<file path="config.mk">
export PLATFORM = asap7
export DESIGN_NAME = axi_arb_sched_flat
export DESIGN_NICKNAME = d
export VERILOG_FILES = /design/src/rtl/axi_arb_sched_pkg.sv /design/src/rtl/axi_arb_sched_if.sv /design/src/rtl/axi_arb_sched_rr_pick.sv /design/src/rtl/axi_arb_sched.sv /design/src/flat_wrapper.sv
export SDC_FILE = /design/constraint.sdc
export NUM_CORES = 1
export LEC_CHECK = 0
export ABC_AREA = 0
export ABC_CLOCK_PERIOD_IN_PS = 290
export BUFFER_PORTS_ARGS = -buffer_cell BUFx2_ASAP7_75t_R
export CELL_PAD_IN_SITES_DETAIL_PLACEMENT = 1
export CELL_PAD_IN_SITES_GLOBAL_PLACEMENT = 2
export CORE_UTILIZATION = 25
export CORNER = TC
export DETAILED_ROUTE_END_ITERATION = 16
export PLACE_DENSITY_LB_ADDON = 0.1
export SETUP_SLACK_MARGIN = 30.0
export SYNTH_ARGS = -nofsm -noshare
export SYNTH_HDL_FRONTEND = slang
export SYNTH_SLANG_ARGS = --single-unit
</file>
<file path="constraint.sdc">
# times in ps, capacitances in fF
create_clock -name clk_i -period 290 [get_ports clk_i]
set_input_delay 43.5 -clock clk_i [delete_from_list [all_inputs] [get_ports clk_i]]
set_output_delay 43.5 -clock clk_i [all_outputs]
set_load 5 [all_outputs]
</file>
<file path="src/rtl/axi_arb_sched_pkg.sv">
// axi_arb_pkg: shared state encoding, default parameters and width helper for the scheduler.
package axi_arb_pkg;

    typedef enum logic {
        IDLE  = 1'b0,
        GRANT = 1'b1
    } state_e;

    localparam int DEF_DATA_WIDTH = 7;
    localparam int DEF_NUM_REQ    = 4;
    localparam int DEF_MAX_BURST  = 4;

    function automatic int src_w(input int n);
        return (n > 1) ? $clog2(n) : 1;
    endfunction

endpackage

</file>
<file path="src/rtl/axi_arb_sched_if.sv">
// axi_arb_sched_if: requester channels in, one registered valid/ready stage out.
interface axi_arb_sched_if #(
    parameter int DATA_WIDTH = axi_arb_pkg::DEF_DATA_WIDTH,
    parameter int NUM_REQ    = axi_arb_pkg::DEF_NUM_REQ
);
    import axi_arb_pkg::*;

    localparam int SRC_W = src_w(NUM_REQ);

    logic [NUM_REQ*DATA_WIDTH-1:0] up_bus;
    logic [NUM_REQ-1:0]            up_val;
    logic [NUM_REQ-1:0]            up_rdy;
    logic [DATA_WIDTH-1:0]         dn_bus;
    logic                          dn_val;
    logic                          dn_rdy;
    logic [SRC_W-1:0]              dn_src;
    logic                          busy;

    modport slave (
        input  up_bus, up_val, dn_rdy,
        output up_rdy, dn_bus, dn_val, dn_src, busy
    );

    modport master (
        output up_bus, up_val, dn_rdy,
        input  up_rdy, dn_bus, dn_val, dn_src, busy
    );

endinterface

</file>
<file path="src/rtl/axi_arb_sched_rr_pick.sv">
// axi_rr_pick: first asserted request at or after ptr_i, wrapping modulo NUM_REQ.
module axi_rr_pick
    import axi_arb_pkg::*;
#(
    parameter int NUM_REQ = DEF_NUM_REQ,
    parameter int W       = src_w(NUM_REQ)
) (
    input  logic [NUM_REQ-1:0] req_i,
    input  logic [W-1:0]       ptr_i,
    output logic               found_o,
    output logic [W-1:0]       idx_o
);

    logic [W-1:0] j;

    // Scan farthest offset first so the closest hit to ptr_i is the one left standing.
    always_comb begin
        found_o = 1'b0;
        idx_o   = '0;
        j       = '0;
        for (int k = NUM_REQ - 1; k >= 0; k--) begin
            j = W'((int'(ptr_i) + k) % NUM_REQ);
            if (req_i[j]) begin
                found_o = 1'b1;
                idx_o   = j;
            end
        end
    end

endmodule

</file>
<file path="src/rtl/axi_arb_sched.sv">
// axi_arb_sched: round-robin burst scheduler feeding one registered valid/ready stage,
// tagging each beat with the requester that produced it.
module axi_arb_sched
    import axi_arb_pkg::*;
#(
    parameter int DATA_WIDTH = DEF_DATA_WIDTH,
    parameter int NUM_REQ    = DEF_NUM_REQ,
    parameter int MAX_BURST  = DEF_MAX_BURST
) (
    input  logic           clk_i,
    input  logic           rst_ni,
    axi_arb_sched_if.slave bus
);

    localparam int SRC_W = src_w(NUM_REQ);
    localparam int CNT_W = $clog2(MAX_BURST + 1);

    state_e                state_q;
    logic [SRC_W-1:0]      ptr_q;
    logic [SRC_W-1:0]      ptr_d;
    logic [SRC_W-1:0]      owner_q;
    logic [SRC_W-1:0]      pick_idx;
    logic [CNT_W-1:0]      cnt_q;
    logic                  dn_val_q;
    logic [DATA_WIDTH-1:0] dn_bus_q;
    logic [SRC_W-1:0]      dn_src_q;
    logic                  found;
    logic                  grant;
    logic                  own_rdy;
    logic                  own_val;
    logic                  xfer;
    logic                  done;
    logic [DATA_WIDTH-1:0] pay [NUM_REQ];

    for (genvar g = 0; g < NUM_REQ; g++) begin : g_pay
        assign pay[g] = bus.up_bus[g*DATA_WIDTH +: DATA_WIDTH];
    end

    axi_rr_pick #(.NUM_REQ(NUM_REQ), .W(SRC_W)) u_pick (
        .req_i   (bus.up_val),
        .ptr_i   (ptr_q),
        .found_o (found),
        .idx_o   (pick_idx)
    );

    assign grant   = state_q == GRANT;
    assign own_rdy = grant && (!dn_val_q || bus.dn_rdy);
    assign own_val = bus.up_val[owner_q];
    assign xfer    = own_rdy && own_val;
    // The owner losing valid ends the grant even in a stalled cycle; a beat already registered still drains.
    assign done    = grant && (!own_val || (xfer && cnt_q == CNT_W'(MAX_BURST - 1)));
    assign ptr_d   = (owner_q == SRC_W'(NUM_REQ - 1)) ? '0 : owner_q + 1'b1;

    assign bus.up_rdy = own_rdy ? NUM_REQ'(1) << owner_q : '0;
    assign bus.dn_bus = dn_bus_q;
    assign bus.dn_val = dn_val_q;
    assign bus.dn_src = dn_src_q;
    assign bus.busy   = grant;

    always_ff @(posedge clk_i or negedge rst_ni) begin
        if (!rst_ni) begin
            state_q  <= IDLE;
            ptr_q    <= '0;
            owner_q  <= '0;
            cnt_q    <= '0;
            dn_val_q <= 1'b0;
            dn_bus_q <= '0;
            dn_src_q <= '0;
        end else begin
            if (xfer) begin
                dn_bus_q <= pay[owner_q];
                dn_src_q <= owner_q;
                cnt_q    <= cnt_q + 1'b1;
            end
            dn_val_q <= xfer || (dn_val_q && !bus.dn_rdy);
            if (!grant && found) begin
                state_q <= GRANT;
                owner_q <= pick_idx;
                cnt_q   <= '0;
            end else if (done) begin
                state_q <= IDLE;
                ptr_q   <= ptr_d;
            end
        end
    end

endmodule

</file>
<file path="src/flat_wrapper.sv">
// flat-port wrapper written by rule: the top's interface ports become plain ports
module axi_arb_sched_flat import axi_arb_pkg::*;
#(
    parameter int DATA_WIDTH = DEF_DATA_WIDTH,
    parameter int NUM_REQ    = DEF_NUM_REQ,
    parameter int MAX_BURST  = DEF_MAX_BURST
)
  (clk_i, rst_ni, bus_up_bus, bus_up_val, bus_dn_rdy, bus_up_rdy, bus_dn_bus, bus_dn_val, bus_dn_src, bus_busy);
  axi_arb_sched_if #(.DATA_WIDTH(DATA_WIDTH), .NUM_REQ(NUM_REQ)) bus_i ();
  input  logic clk_i;
  input  logic rst_ni;
  input wire logic [$bits(bus_i.up_bus)-1:0] bus_up_bus;
  input wire logic [$bits(bus_i.up_val)-1:0] bus_up_val;
  input wire logic [$bits(bus_i.dn_rdy)-1:0] bus_dn_rdy;
  output wire logic [$bits(bus_i.up_rdy)-1:0] bus_up_rdy;
  output wire logic [$bits(bus_i.dn_bus)-1:0] bus_dn_bus;
  output wire logic [$bits(bus_i.dn_val)-1:0] bus_dn_val;
  output wire logic [$bits(bus_i.dn_src)-1:0] bus_dn_src;
  output wire logic [$bits(bus_i.busy)-1:0] bus_busy;
  assign bus_i.up_bus = bus_up_bus;
  assign bus_i.up_val = bus_up_val;
  assign bus_i.dn_rdy = bus_dn_rdy;
  assign bus_up_rdy = bus_i.up_rdy;
  assign bus_dn_bus = bus_i.dn_bus;
  assign bus_dn_val = bus_i.dn_val;
  assign bus_dn_src = bus_i.dn_src;
  assign bus_busy = bus_i.busy;
  axi_arb_sched #(.DATA_WIDTH(DATA_WIDTH), .NUM_REQ(NUM_REQ), .MAX_BURST(MAX_BURST)) u_core (.clk_i(clk_i), .rst_ni(rst_ni), .bus(bus_i));
endmodule
</file>
==> results of run 1 <==
==> cell type report <==
type / instances / area, µm² / area share
Clock buffer: 3 / 0.219 / 0.00837
Inverter: 35 / 1.59 / 0.0608
Multi-Input combinational cell: 97 / 9.72 / 0.372
Sequential cell: 18 / 6.82 / 0.261
Tap cell: 64 / 1.87 / 0.0714
Tie cell: 18 / 0.787 / 0.0301
Timing Repair Buffer: 62 / 5.13 / 0.196
==> final timing paths <==
check	from	endpoint	slack (ps)	cells after the start
hold reg to reg	u_core.bus.dn_bus[3]$_DFFE_PN0P_	u_core.bus.dn_bus[3]$_DFFE_PN0P_	55	1
max in group asynchronous	rst_ni	u_core.bus.dn_bus[4]$_DFFE_PN0P_	266	1
min in group clk_i	bus_dn_rdy	u_core.bus.dn_val$_DFF_PN0_	37	3
setup reg to reg	u_core.owner_q[1]$_DFFE_PN0P_	u_core.cnt_q[0]$_DFFE_PN0P_	13	7
hold / removal	rst_ni	u_core.cnt_q[0]$_DFFE_PN0P_	2	1
setup / recovery	u_core.owner_q[1]$_DFFE_PN0P_	u_core.cnt_q[0]$_DFFE_PN0P_	13	7
==> per-stage QoR <==
stage,cells,setup slack (ps),utilization
floorplan,177,16.8,-
global placement,286,27.3,0.330
detailed placement,286,20.8,0.330
CTS,297,13.5,0.347
global route,297,4.70,0.348
finish,297,12.9,0.348
==> per-layer routing <==
metal / GRT usage / share of wire / wire, µm / vias to the layer above
M7: 0 / 0 / 0 / -
M6: 0 / 0 / 0 / 0
M5: 0.0266 / 0.072 / 36 / 0
M4: 0.0137 / 0.062 / 31 / 33
M3: 0.116 / 0.49 / 245 / 72
M2: 0.117 / 0.37 / 187 / 878
M1: - / - / - / 658
==> state kept, by name, indices dropped and copies added, names as in the netlist <==
register / cells
u_core.owner_q: 2
u_core.bus.dn_bus: 7
u_core.cnt_q: 3
u_core.bus.dn_src: 2
u_core.bus.dn_val: 1
u_core.ptr_q: 2
u_core.bus.busy: 1
==> placed cells by master, fill, tap and decap left out <==
cell type,count
AND2x2,1
AND3x1,7
AND4x1,2
AND5x1,1
AO21x1,5
AO221x1,1
BUFx12f,1
BUFx2,48
BUFx3,12
BUFx4,1
BUFx6f,3
DFFASRHQNx1,18
INVx1,33
INVx3,2
NAND2x1,22
NOR2x1,3
OA211x2,18
OA21x2,4
OAI21x1,11
OR2x2,3
OR3x1,12
OR4x1,5
TIEHIx1,18
XNOR2x2,1
XOR2x2,1
==> power breakdown <==
| part | internal, µW | leakage [µW] | switching [µW] | total (µW) |
|---|---|---|---|---|
| sequential | 122 | 0.00305 | 31.4 | 153 |
| clock | 10.8 | 0.000205 | 22.3 | 33.1 |
| combinational | 197 | 0.0148 | 216 | 414 |
| total | 330 | 0.0181 | 270 | 600 |
==> cell families after synthesis <==
kind of cell / after synthesis / share of synthesized area
other: 1 / 0.00230
and+or+nand+nor: 56 / 0.265
AOI/OAI and AO/OA: 39 / 0.230
buffers and inverters: 44 / 0.127
xor gates and xnor gates: 2 / 0.0169
DFF: 18 / 0.359
==> worst reg2reg max path, stage by stage (launching register included) <==
cell,delay [ps]
DFFASRHQNx1,65
BUFx3,25
NAND2x1,9
OA211x2,39
OR4x1,47
BUFx6f,27
XOR2x2,34
AND2x2,19
==> what timing repair did <==
item | CTS | global route
setup buffers | 6 | 0
gates resized for setup | 13 | 4
endpoints found under the setup margin | 13 | 17
gates cloned | 2 | 0
pin swaps | 2 | 1
==> results.py, run 1 <==
metrics = {
    "floorplanning": {
        "fp.coreArea_um2": 75.1,
        "initial_core_util": 0.253,
        "die_x_um": 10.7,
        "pin_count": 50,
        "dieArea_um2": 115,
        "die_h_um": 10.7,
        "rows": 32,
    },
    "power_and_ir_drop": {
        "powerDensity_mw_per_mm2": 23000,
        "irDropWorstVdd_v": 0.00371,
        "p_leak_uw": 0.0181,
        "totalPowerFinal_uw": 600,
    },
    "logic_synthesis": {
        "synth_area_um2": 19.0,
        "ys.flop_type": "DFFASRHQNx1",
        "synth.distinct_cells": 22,
        "synth_area_leaders": "DFFASRHQNx1 (36%), OA211x2 (11%), NAND2x1 (10%), INVx1 (7.8%), OAI21x1 (6.7%)",
        "avgSynthCellArea_um2": 0.119,
        "yosysTopAreaCell": "DFFASRHQNx1",
        "synth_common_cells": "INVx1 (34), NAND2x1 (22), DFFASRHQNx1 (18), OA211x2 (18), OR3x1 (12)",
        "yosysWarnings": 1,
        "synthArstFlopShare": 1.00,
        "yosysMostFrequentCell": "INVx1",
        "synthCells": 160,
        "synth_top_area_frac": 0.359,
        "ys_seq_area_frac": 0.359,
        "synth-seq-cells": 18,
    },
    "timing": {
        "setup_viol": 0,
        "slew_violations": 0,
        "hold_viol": 0,
        "max_slew_margin": 0.751,
        "final.setup_skew_ps": 3.51,
        "period_minus_slack_ps": 277,
        "tightest_slew_ps": 79.6,
        "post-route-period-util": 0.955,
        "clock.fmax_mhz": 3610,
        "rsz0062_at_grt": "true",
        "finalSetupTns_ps": 0,
        "holdWs_ps": 1.85,
    },
    "clock_network": {
        "clock-sinks": 18,
        "cts.clk_slew.worst_paths_ps": 31,
        "cts_root_buffer": "BUFx2",
        "cts_made_buffers": 3,
        "cts_max_path_buffers": 2,
        "worstSkewPairLatency_ps": 45,
        "htreeDepth": 1,
        "ctsHoldBuffers": 0,
        "cts_tree": "built",
    },
    "worst_hold_path": {
        "worstHoldPathType": "input port to async pin",
    },
    "run": {
        "maxCapViolations": 0,
    },
    "worst_setup_path": {
        "crit_buf_inv": 2,
        "critPathMaxStageDelay_ps": 65,
        "cp_max_fo": 9,
        "end_kind": "flop",
        "worstSetupPathType": "flop to flop",
        "required_ps": 323,
        "cp_slowest_cell": "DFFASRHQNx1",
        "cp.arrival_ps": 310,
        "path_cells": "BUFx3, NAND2x1, OA211x2, OR4x1, BUFx6f, XOR2x2, AND2x2",
        "startpoint_type": "flop",
        "cp_top_family": "simple AND/OR/NAND/NOR gates",
    },
    "finish": {
        "layout.nets": 270,
        "drive_gt1_frac": 0.408,
        "nFillCells": 497,
        "area_growth_pct": 37.5,
        "design_area_um2": 26.1,
        "antennaDiodeCount": 0,
    },
    "detailed_routing": {
        "vias": 1641,
        "drc": 0,
        "viasPerCell": 5.53,
        "wl_per_cell_um": 1.68,
        "drt_wl_total_um": 500,
        "dr.pass1.iters": 3,
        "drtIter0Drc": 48,
        "postRouteAntennaNets": 0,
    },
    "grt": {
        "grt_max_degree": 19,
        "grt_overflow": 0,
        "grt_pass1_wl_um": 800,
        "grt_use_total": 0.0560,
        "grt_pass1_vias": 1772,
    },
    "status": {
        "status": "finished, final reports clean",
    },
    "placed_design": {
        "io_buffers": 49,
        "dp.final_hpwl_um": 398,
        "place_area_um2": 24.8,
        "gp_congestion": 0.528,
    },
}
Power figures use the tool's default switching activity.
==> inputs of run 2 (changes only) <==
--- a/config.mk
+++ b/config.mk
@@ -6,12 +6,13 @@
 export NUM_CORES = 1
 export LEC_CHECK = 0
 export ABC_AREA = 0
-export ABC_CLOCK_PERIOD_IN_PS = 290
+export ABC_CLOCK_PERIOD_IN_PS = 318
 export BUFFER_PORTS_ARGS = -buffer_cell BUFx2_ASAP7_75t_R
 export CELL_PAD_IN_SITES_DETAIL_PLACEMENT = 1
 export CELL_PAD_IN_SITES_GLOBAL_PLACEMENT = 2
 export CORE_UTILIZATION = 25
 export CORNER = TC
+export CTS_CLUSTER_DIAMETER = 20
 export DETAILED_ROUTE_END_ITERATION = 16
 export PLACE_DENSITY_LB_ADDON = 0.1
 export SETUP_SLACK_MARGIN = 30.0
==> constraint.sdc (replaced) <==
# times in ps, capacitances in fF
create_clock -name clk_i -period 318 [get_ports clk_i]
set_input_delay 47.7 -clock clk_i [delete_from_list [all_inputs] [get_ports clk_i]]
set_output_delay 47.7 -clock clk_i [all_outputs]
set_load 5 [all_outputs]
==> results.py, run 2 (same netlist as run 1, synthesis figures left out) <==
metrics = {
    "clock_network": {
        "cts_tree": "built",
        "worstSkewPairLatency_ps": 45,
        "cts_root_buffer": "BUFx2",
        "ctsHoldBuffers": 0,
        "cts.clk_slew.worst_paths_ps": 32,
        "cts_max_path_buffers": 2,
        "clock-sinks": 18,
        "htreeDepth": 1,
        "cts_made_buffers": 3,
    },
    "floorplanning": {
        "dieArea_um2": 115,
        "die_h_um": 10.7,
        "initial_core_util": 0.253,
        "rows": 32,
        "die_x_um": 10.7,
        "fp.coreArea_um2": 75.1,
        "pin_count": 50,
    },
    "timing": {
        "period_minus_slack_ps": 289,
        "post-route-period-util": 0.910,
        "tightest_slew_ps": 84.3,
        "setup_viol": 0,
        "final.setup_skew_ps": 3.42,
        "finalSetupTns_ps": 0,
        "rsz0062_at_grt": "true",
        "final.setup.worst_slack_ps": 28.7,
        "slew_violations": 0,
        "clock.fmax_mhz": 3460,
        "hold_viol": 0,
        "max_slew_margin": 0.736,
    },
    "detailed_routing": {
        "dr.pass1.iters": 2,
        "drt_wl_total_um": 480,
        "drc": 0,
        "vias": 1621,
        "viasPerCell": 5.49,
        "drtIter0Drc": 33,
        "wl_per_cell_um": 1.63,
        "postRouteAntennaNets": 0,
    },
    "worst_setup_path": {
        "cp.arrival_ps": 319,
        "worstSetupPathType": "flop to flop",
        "required_ps": 348,
        "rrSetupSlack_ps": 29,
        "startpoint_type": "flop",
        "cp_max_fo": 15,
        "end_kind": "flop",
    },
    "placed_design": {
        "dp.final_hpwl_um": 387,
        "place_ws_ps": 25.6,
        "io_buffers": 49,
        "gp_congestion": 0.522,
    },
    "finish": {
        "multi_input_comb_area_um2": 9.72,
        "final_common_cell": "BUFx2",
        "area_growth_pct": 35.8,
        "regArea_um2": 6.82,
        "drive_gt1_frac": 0.398,
        "nFillCells": 501,
        "mostFrequentLayoutCells": "BUFx2 (52), INVx1 (34), NAND2x1 (22)",
        "layout.nets": 267,
        "antennaDiodeCount": 0,
        "largest_reg_flops": 7,
    },
    "worst_hold_path": {
        "worstHoldPathType": "input port to async pin",
    },
    "status": {
        "status": "finished, final reports clean",
    },
    "grt": {
        "grt_use_total": 0.0526,
        "grt_pass1_wl_um": 762,
        "grt_overflow": 0,
        "grt_max_degree": 33,
        "grt_pass1_vias": 1689,
    },
    "power_and_ir_drop": {
        "irDropWorstVdd_v": 0.00375,
        "powerDensity_mw_per_mm2": 21000,
        "p_leak_uw": 0.0175,
    },
    "run": {
        "maxCapViolations": 0,
    },
}
==> run 2: final timing paths <==
kind                                                   from                               end  cells after the start
min in group clk_i                               bus_dn_rdy       u_core.bus.dn_val$_DFF_PN0_                      3
max in group asynchronous                            rst_ni  u_core.bus.dn_bus[1]$_DFFE_PN0P_                      1
max                           u_core.owner_q[1]$_DFFE_PN0P_       u_core.cnt_q[0]$_DFFE_PN0P_                      7
min reg2reg                u_core.bus.dn_bus[2]$_DFFE_PN0P_  u_core.bus.dn_bus[2]$_DFFE_PN0P_                      1
max reg2reg                   u_core.owner_q[1]$_DFFE_PN0P_       u_core.cnt_q[0]$_DFFE_PN0P_                      7
min                                                  rst_ni       u_core.cnt_q[2]$_DFFE_PN0P_                      1
==> run 2: worst max-delay path: stages, from the launching register on <==
cell and delay, ps:
DFFASRHQNx1 69, BUFx3 28, NAND2x1 9, OA211x2 39, OR4x1 42, BUFx6f 26, XOR2x2 37, AND2x2 19
==> run 2: final cells by class <==
cell class	instances	area share
clock buffer	4	0.0152
inverter	35	0.0599
multi-input combinational	97	0.377
sequential	18	0.264
tap	64	0.0723
tie	18	0.0305
timing repair buffer	59	0.181
==> run 2: repair_timing <==
| item | CTS | global route |
|---|---|---|
| setup buffers | 4 | 1 |
| setup endpoints to repair | 6 | 6 |
| gates resized for setup | 7 | 1 |
==> run 2: metal layers <==
metal | up-vias | wire length, µm | track usage
M1 | 653 | - | -
M2 | 863 | 181 | 0.111
M3 | 72 | 234 | 0.107
M4 | 33 | 35 | 0.0177
M5 | 0 | 28 | 0.0206
M6 | 0 | 0 | 0
M7 | - | 0 | 0
==> run 2: per-stage QoR <==
stage          instances  hold slack, ps  cell area (µm²)  power, µW   util
6_report             295            7.41             25.8        542  0.344
4_1_cts              294            6.32             25.7        542  0.342
3_3_place_gp         286            56.6             24.8        480  0.330
2_1_floorplan        177            26.5             19.8        427      -
3_5_place_dp         286            56.8             24.8        483  0.330
5_1_grt              295            6.93             25.8        565  0.344
==> run 2: where the power goes <==
| group | switching (µW) | internal [µW] |
|---|---|---|
| Sequential | 31.9 | 111 |
| Clock | 21.0 | 20.3 |
| Combinational | 189 | 169 |
| Total | 241 | 300 |
